$ cat src/rtl/tia_biphase_dl_if.sv
// Signal bundle for the TIA biphase generator and delay latch.
// The slave side is the generator; the master side drives the DL inputs and observes the phases.
interface tia_biphase_dl_if;
  logic phi1;
  logic phi2;
  logic rl;
  logic dl_in;
  logic dl_r;
  logic dl_out;

  modport slave (
    output phi1,
    output phi2,
    output rl,
    input  dl_in,
    input  dl_r,
    output dl_out
  );

  modport master (
    input  phi1,
    input  phi2,
    input  rl,
    output dl_in,
    output dl_r,
    input  dl_out
  );
endinterface

$ cat src/rtl/tia_biphase_dl.sv
// TIA two-phase clock generator (phi1, gap, phi2, gap) with a sticky set/clear delay latch.
// The latch samples during phi1 and updates its output on the edge raising phi2.
module tia_biphase_dl (
  input  logic              clk,
  input  logic              r,
  tia_biphase_dl_if.slave   bus
);

  logic [1:0] state_q, state_d;
  logic       phi1_q, phi1_d;
  logic       phi2_q, phi2_d;
  logic       rl_q, rl_d;
  logic       in_s_q, in_s_d;
  logic       r_s_q, r_s_d;
  logic       dl_out_q, dl_out_d;

  always_comb begin
    state_d  = state_q + 2'd1;
    // Phases are registered from the state being entered so they align with it.
    phi1_d   = (state_d == 2'd0);
    phi2_d   = (state_d == 2'd2);
    rl_d     = 1'b0;
    in_s_d   = in_s_q;
    r_s_d    = r_s_q;
    dl_out_d = dl_out_q;

    if (state_q == 2'd0) begin
      in_s_d = bus.dl_in;
      r_s_d  = bus.dl_r;
    end

    // Clear dominates set; the output otherwise only accumulates ones.
    if (state_q == 2'd1) begin
      dl_out_d = r_s_q ? 1'b0 : (dl_out_q | in_s_q);
    end
  end

  always_ff @(posedge clk or posedge r) begin
    if (r) begin
      state_q  <= 2'd3;
      phi1_q   <= 1'b0;
      phi2_q   <= 1'b0;
      rl_q     <= 1'b1;
      in_s_q   <= 1'b0;
      r_s_q    <= 1'b0;
      dl_out_q <= 1'b0;
    end else begin
      state_q  <= state_d;
      phi1_q   <= phi1_d;
      phi2_q   <= phi2_d;
      rl_q     <= rl_d;
      in_s_q   <= in_s_d;
      r_s_q    <= r_s_d;
      dl_out_q <= dl_out_d;
    end
  end

  assign bus.phi1   = phi1_q;
  assign bus.phi2   = phi2_q;
  assign bus.rl     = rl_q;
  assign bus.dl_out = dl_out_q;

endmodule

$ cat src/flat_wrapper.sv
// flat-port wrapper written by rule: the top's interface ports become plain ports
module tia_biphase_dl_flat 
  (clk, r, bus_phi1, bus_phi2, bus_rl, bus_dl_in, bus_dl_r, bus_dl_out);
  tia_biphase_dl_if bus_i ();
  input  logic clk;
  input  logic r;
  output wire logic [$bits(bus_i.phi1)-1:0] bus_phi1;
  output wire logic [$bits(bus_i.phi2)-1:0] bus_phi2;
  output wire logic [$bits(bus_i.rl)-1:0] bus_rl;
  input wire logic [$bits(bus_i.dl_in)-1:0] bus_dl_in;
  input wire logic [$bits(bus_i.dl_r)-1:0] bus_dl_r;
  output wire logic [$bits(bus_i.dl_out)-1:0] bus_dl_out;
  assign bus_phi1 = bus_i.phi1;
  assign bus_phi2 = bus_i.phi2;
  assign bus_rl = bus_i.rl;
  assign bus_i.dl_in = bus_dl_in;
  assign bus_i.dl_r = bus_dl_r;
  assign bus_dl_out = bus_i.dl_out;
  tia_biphase_dl u_core (.clk(clk), .r(r), .bus(bus_i));
endmodule
$ cat config.mk
export PLATFORM = ihp-sg13g2
export DESIGN_NAME = tia_biphase_dl_flat
export DESIGN_NICKNAME = d
export VERILOG_FILES = /design/src/rtl/tia_biphase_dl_if.sv /design/src/rtl/tia_biphase_dl.sv /design/src/flat_wrapper.sv
export SDC_FILE = /design/constraint.sdc
export NUM_CORES = 1
export LEC_CHECK = 0
export ABC_CLOCK_PERIOD_IN_PS = 800
export BUFFER_PORTS_ARGS = -buffer_cell sg13g2_buf_2
export CORE_AREA = 24 24 87 90
export CTS_CLUSTER_DIAMETER = 80
export DETAILED_ROUTE_END_ITERATION = 16
export DIE_AREA = 0 0 111 114
export SYNTH_ARGS = -nofsm -noshare
export SYNTH_HDL_FRONTEND = slang
export SYNTH_SLANG_ARGS = --single-unit
$ cat constraint.sdc
create_clock -name clk -period 0.8 [get_ports clk]
set_input_delay 0.16 -clock clk [delete_from_list [all_inputs] [get_ports clk]]
set_output_delay 0.16 -clock clk [all_outputs]
set_load 0.01 [all_outputs]
==> results_dict.tcl, run 1 <==
set metrics [dict create \
    gr-usage-all-layers 0.00929 \
    capturing_instance_or_port_of_the_critical_path "u_core.in_s_q" \
    dr_total_vias 154 \
    ios 8 \
    grt_start_max_net_pins 9 \
    synth_largest_type_area_fraction 0.745 \
    grt_pass1_vias 173 \
    synth_seq_cells 8 \
    setup_viol_count_final 0 \
    routed_wl_um 709 \
    crit_path_end_kind "flop" \
    run_status "finished, final reports clean" \
    worst_hold_path.num_cells 2 \
    grt_antenna_before_repair 0 \
    cts_tree "built" \
    post_synth_instance_area_um2 526 \
    clkTransAtPathRegs_ns 0.04 \
    syn2layout_area_growth_pct 17.2 \
    design.final.nets 37 \
    metal3_length_um 428 \
    timing.critical_path.from "u_core.state_q[0]" \
    synth_top_area_cell "dfrbpq_1" \
    ctsRootBufferMaster "buf_2" \
    syn-instance-count 21 \
    fanout_violations 0 \
    antenna_cells 0 \
    start_util 0.138 \
    ant_nets 0 \
    type_of_the_worst_setup_path "flop to flop" \
    fin_crit_ns 0.596 \
    final-instance-count-excl-fill 31 \
    grt_pass1_wl_um 1090 \
    layout.filler_cells 284 \
    leakage_uw 0.201 \
    gp_congestion 0.492 \
    drtIter0Drc 9 \
    ys_top_cells_by_count "dfrbpq_1, inv_1, mux2_1" \
    chipHeight_um 114 \
    dpl.cell_count 28 \
    cts_hold_buffers 0 \
    worst_clock_skew_ns 0.000772 \
    drt_first_pass_iters 3 \
    post_drt_via_cell_ratio 4.97 \
    cts_buffer_depth 2 \
    detail_route.drc_violations 0 \
    final_max_slew_viols 0 \
    ys_seq_area_frac 0.745 \
    reg2reg_from "u_core.state_q[0]" \
    post_cts.resized_instances 0 \
    unrepaired_setup_endpoints_after_global_routing "false" \
    max_freq_mhz 1680 \
    period_share 0.745 \
    tap-cell-count 0 \
    synth_most_common_cell "dfrbpq_1" \
    synthesis.nets 25 \
    maxCapViolCount 0 \
    top_layer "Metal3" \
    power_density_nw_per_um2 1130 \
    finalHoldViolCount 0 \
    synth_warnings 1 \
    worstHoldStart "bus_dl_r" \
    wl_metal2_um 280 \
    hold_slack_ns 0.206 \
    ir_drop_mv 7.13 \
    cts_num_sinks 8 \
    grt-ovfl-total 0 \
    cp.required_ns 0.83 \
    core_region_area_um2 3800 \
    port_buffers 7 \
    setup-tns-final_ns 0 \
    clock_latency_ns 0.15 \
    die_width_um 111 \
    yosys_cell_types 10 \
    dominantRegCellSynth "dfrbpq_1" \
    dr_wl_metal4_um 0 \
    timing.critical_path.from_type "flop" \
    worst-endpoint-arrival_ns 0.63 \
    postcts_setup_bufs 0 \
    core.rowCount 16 \
    share_of_cells_above_drive_strength_1 0.387 \
    regToRegSetupSlack_ns 0.20 \
    die_area_um2 12700 \
    pin_slew_with_the_least_headroom_to_its_limit_ns 0.205 \
    min_path_type "input pin to flop" \
    cts-htree-levels 1 \
    postSynthAreaPerCell_um2 25.1 \
    critical_path_peak_fanout 6 \
    timing.max_slew.rel_slack 0.918 \
    tritoncts.num_buffers 3 \
    yosys-top-cells-area "dfrbpq_1, mux2_1, inv_1, xnor2_1, nand3b_1" \
    worstReg2RegEnd "u_core.in_s_q" \
    post_drt_wl_per_cell_um 22.9 \
    worstRegToRegCells 2 \
]
cells by family (layout without fill, tap and decap cells):
| kind of cell | count (synthesis) | count (layout) | synth area share |
|---|---|---|---|
| multiplexers | 2 | 2 | 0.0690 |
| AO/OA/AOI/OAI | 1 | 1 | 0.0206 |
| other | 1 | 1 | 0.0138 |
| AND/OR/NAND/NOR | 4 | 4 | 0.0828 |
| buffers and inverters | 4 | 14 | 0.0414 |
| flip-flops | 8 | 8 | 0.745 |
| XOR/XNOR | 1 | 1 | 0.0276 |
worst max-delay path, cell delays in order, from the launching register on:
cell and delay [ns]:
dfrbpq_1 0.26, nand2_2 0.09, mux2_1 0.14
power breakdown:
group	switching, uW	internal, uW	total (uW)
registers	2.80	527	529
clock network	75.4	73.8	149
logic	10.3	9.92	20.2
total	88.5	610	699
sequential cells by signal, summed over array words and instances (netlist names):
signal,cells
u_core.bus.dl_out,1
u_core.bus.phi1,1
u_core.bus.phi2,1
u_core.bus.rl,1
u_core.in_s_q,1
u_core.r_s_q,1
u_core.state_q,2
layout by cell type, fill, tap and decap left out, drive strengths merged:
cell,count
xnor2,1
dfrbpq,8
nand2,1
inv,4
nand3b,1
tiehi,1
buf,10
mux2,2
nor2b,1
a22oi,1
nor2,1
routing by layer:
| layer | vias to the layer above | track usage |
|---|---|---|
| Metal4 | 0 | 0 |
| Metal5 | - | 0 |
| Metal1 | 91 | - |
| Metal3 | 0 | 0.0210 |
| Metal2 | 63 | 0.0150 |
stage by stage:
step | power (uW) | setup WS [ns] | utilization | instance area [um2]
3_5_place_dp | 556 | 0.211 | 0.155 | 590
5_1_grt | 721 | 0.157 | 0.162 | 617
6_report | 699 | 0.204 | 0.162 | 617
2_1_floorplan | 544 | 0.255 | - | 526
3_3_place_gp | 555 | 0.227 | 0.155 | 590
4_1_cts | 704 | 0.198 | 0.162 | 617
worst min path at each step:
stage,endpoint,slack [ns]
finish,u_core.r_s_q,0.21
global route,u_core.r_s_q,0.20
CTS,u_core.in_s_q,0.20
detailed placement,u_core.bus.dl_out,0.28
global placement,u_core.bus.dl_out,0.27
floorplan,u_core.bus.dl_out,0.26
cell type report:
cell class	instances	area [um2]	area share
Multi-Input combinational cell	8	105	0.171
Clock buffer	3	27.2	0.0441
Sequential cell	8	392	0.635
Timing Repair Buffer	7	63.5	0.103
Tie cell	1	7.26	0.0118
Inverter	4	21.8	0.0353
No activity file was read; power rests on OpenSTA's default activity.
==> inputs of run 2 (changes only) <==
ABC_AREA = 1   (was not set)
==> results_dict.tcl, run 2 <==
set metrics [dict create \
    run_status "finished, final reports clean" \
    ctsRootBufferMaster "buf_2" \
    crit_buf_inv 1 \
    start_util 0.145 \
    period_share 0.775 \
    die_area_um2 12700 \
    ys_seq_area_frac 0.711 \
    fanout_violations 0 \
    core.rowCount 16 \
    metal2_usage 0.0224 \
    finalHoldViolCount 0 \
    critical_path_peak_fanout 3 \
    busiest_layer "Metal2" \
    yosys_cell_types 12 \
    post_drt_via_cell_ratio 5.16 \
    grt-ovfl-total 0 \
    min_path_type "input pin to flop" \
    unrepaired_setup_endpoints_after_global_routing "false" \
    chipHeight_um 114 \
    timing.critical_path.cells "buf_2" \
    ir_drop_mv 2.45 \
    setup-tns-final_ns 0 \
    postSynthAreaPerCell_um2 19.7 \
    synth_seq_cells 8 \
    dominantRegCellSynth "dfrbpq_1" \
    syn-instance-count 28 \
    worst_hold_path.num_cells 3 \
    synth_most_common_cell "dfrbpq_1" \
    ios 8 \
    leakage_uw 0.197 \
    post_cts.resized_instances 0 \
    drtIter0Drc 22 \
    cts-htree-levels 1 \
    design.final.nets 44 \
    pre_cts_ws_ns 0.235 \
    timing.max_slew.rel_slack 0.917 \
    synth_warnings 1 \
    final.setup.worst_slack_ns 0.180 \
    die_width_um 111 \
    grt_pass1_wl_um 1320 \
    worst-endpoint-arrival_ns 0.46 \
    fin_crit_ns 0.620 \
    antenna_cells 0 \
    tritoncts.num_buffers 3 \
    grt_antenna_before_repair 0 \
    port_buffers 7 \
    synth_largest_type_area_fraction 0.711 \
    drt_first_pass_iters 4 \
    pin_slew_with_the_least_headroom_to_its_limit_ns 0.209 \
    worstReg2RegEnd "u_core.r_s_q" \
    layout_commonest_cell "buf_2" \
    tap-cell-count 0 \
    post_drt_wl_per_cell_um 21.6 \
    detail_route.drc_violations 0 \
    synthesis.nets 32 \
    syn2layout_area_growth_pct 16.4 \
    post_synth_instance_area_um2 552 \
    power_density_nw_per_um2 1100 \
    postcts_setup_bufs 0 \
    grt_start_max_net_pins 9 \
    grt_pass1_vias 182 \
    yosys-top-cells-area "dfrbpq_1, inv_1, nand2_1, nor2_1, o21ai_1" \
    cts_buffer_depth 2 \
    clock_latency_ns 0.15 \
    routed_wl_um 821 \
    cts_hold_buffers 0 \
    metal4_usage 0 \
    core_region_area_um2 3800 \
    setup_viol_count_final 0 \
    regToRegSetupSlack_ns 0.23 \
    layout.cells.most_common_list "buf_2, dfrbpq_1, inv_1" \
    metal3_layer_usage_reported_by_global_route 0.0219 \
    dr_total_vias 196 \
    final_max_slew_viols 0 \
    regMostFlops "u_core.state_q" \
    maxCapViolCount 0 \
    cts_tree "built" \
    clkTransAtPathRegs_ns 0.05 \
    worstRegToRegCells 3 \
    ant_nets 0 \
    cts_num_sinks 8 \
    largest_register_ffs 2 \
    worstHoldStart "bus_dl_in" \
    synth_top_area_cell "dfrbpq_1" \
    cpMaxStageDelayCell "dfrbpq_1" \
    critPathMaxStageDelay_ns 0.21 \
    reg2reg_from "u_core.state_q[0]" \
    cp.required_ns 0.64 \
    crit_path_end_kind "output port" \
    critPathTopFamily "flip-flops" \
    worst-path-stages 1 \
    share_of_cells_above_drive_strength_1 0.368 \
    worst_hold_path.endpoint "u_core.in_s_q" \
    gr-usage-all-layers 0.0111 \
    timing.critical_path.from_type "flop" \
    ys_top_cells_by_count "dfrbpq_1, inv_1, nand2_1, nor2_1" \
    worst_clock_skew_ns 0.00351 \
    type_of_the_worst_setup_path "flop to output port" \
    max_freq_mhz 1610 \
    gp_congestion 0.494 \
]
## run 2: layout make-up
cell class | instances | area [um2]
multi-input cells | 13 | 116
repair buffers | 7 | 63.5
flip-flops and latches | 8 | 392
clock buffers | 3 | 27.2
inverters | 6 | 36.3
fillers | 291 | 3160
tie cells | 1 | 7.26
## run 2: worst max-delay path by stage
stage / startpoint / endpoint / slack, ns
3_3_place_gp: r / u_core.bus.dl_out / 0.25
5_1_grt: u_core.bus.dl_out / bus_dl_out / 0.13
6_report: u_core.bus.dl_out / bus_dl_out / 0.18
3_5_place_dp: r / u_core.bus.phi2 / 0.24
2_1_floorplan: u_core.state_q[0] / u_core.r_s_q / 0.28
4_1_cts: u_core.bus.dl_out / bus_dl_out / 0.16
## run 2: report_power, final
group          switching (uW)  internal, uW
clock                    80.9          74.0
sequential               3.37           526
combinational            12.8          11.1
## run 2: logic make-up after synthesis
| logic type | Yosys count | share of synthesized area |
|---|---|---|
| and+or+nand+nor | 9 | 0.135 |
| DFF | 8 | 0.711 |
| buffers and inverters | 6 | 0.0658 |
| AOI/OAI and AO/OA | 3 | 0.0493 |
| xor gates and xnor gates | 1 | 0.0263 |
| other | 1 | 0.0132 |
## run 2: per-layer routing
metal | wire length [um] | part of all wire | vias up
Metal1 | - | - | 109
Metal2 | 298 | 0.36 | 81
Metal3 | 505 | 0.62 | 6
Metal4 | 17 | 0.021 | 0
Metal5 | 0 | 0 | -
## run 2: metrics by stage
step	total power, uW	util	instances	cell area (um2)	hold slack (ns)
after detailed placement	560	0.162	35	615	0.278
after CTS	715	0.169	38	642	0.178
after global placement	559	0.162	35	615	0.270
final	709	0.169	38	642	0.181
after floorplan	547	-	28	552	0.262
after global routing	730	0.169	38	642	0.188
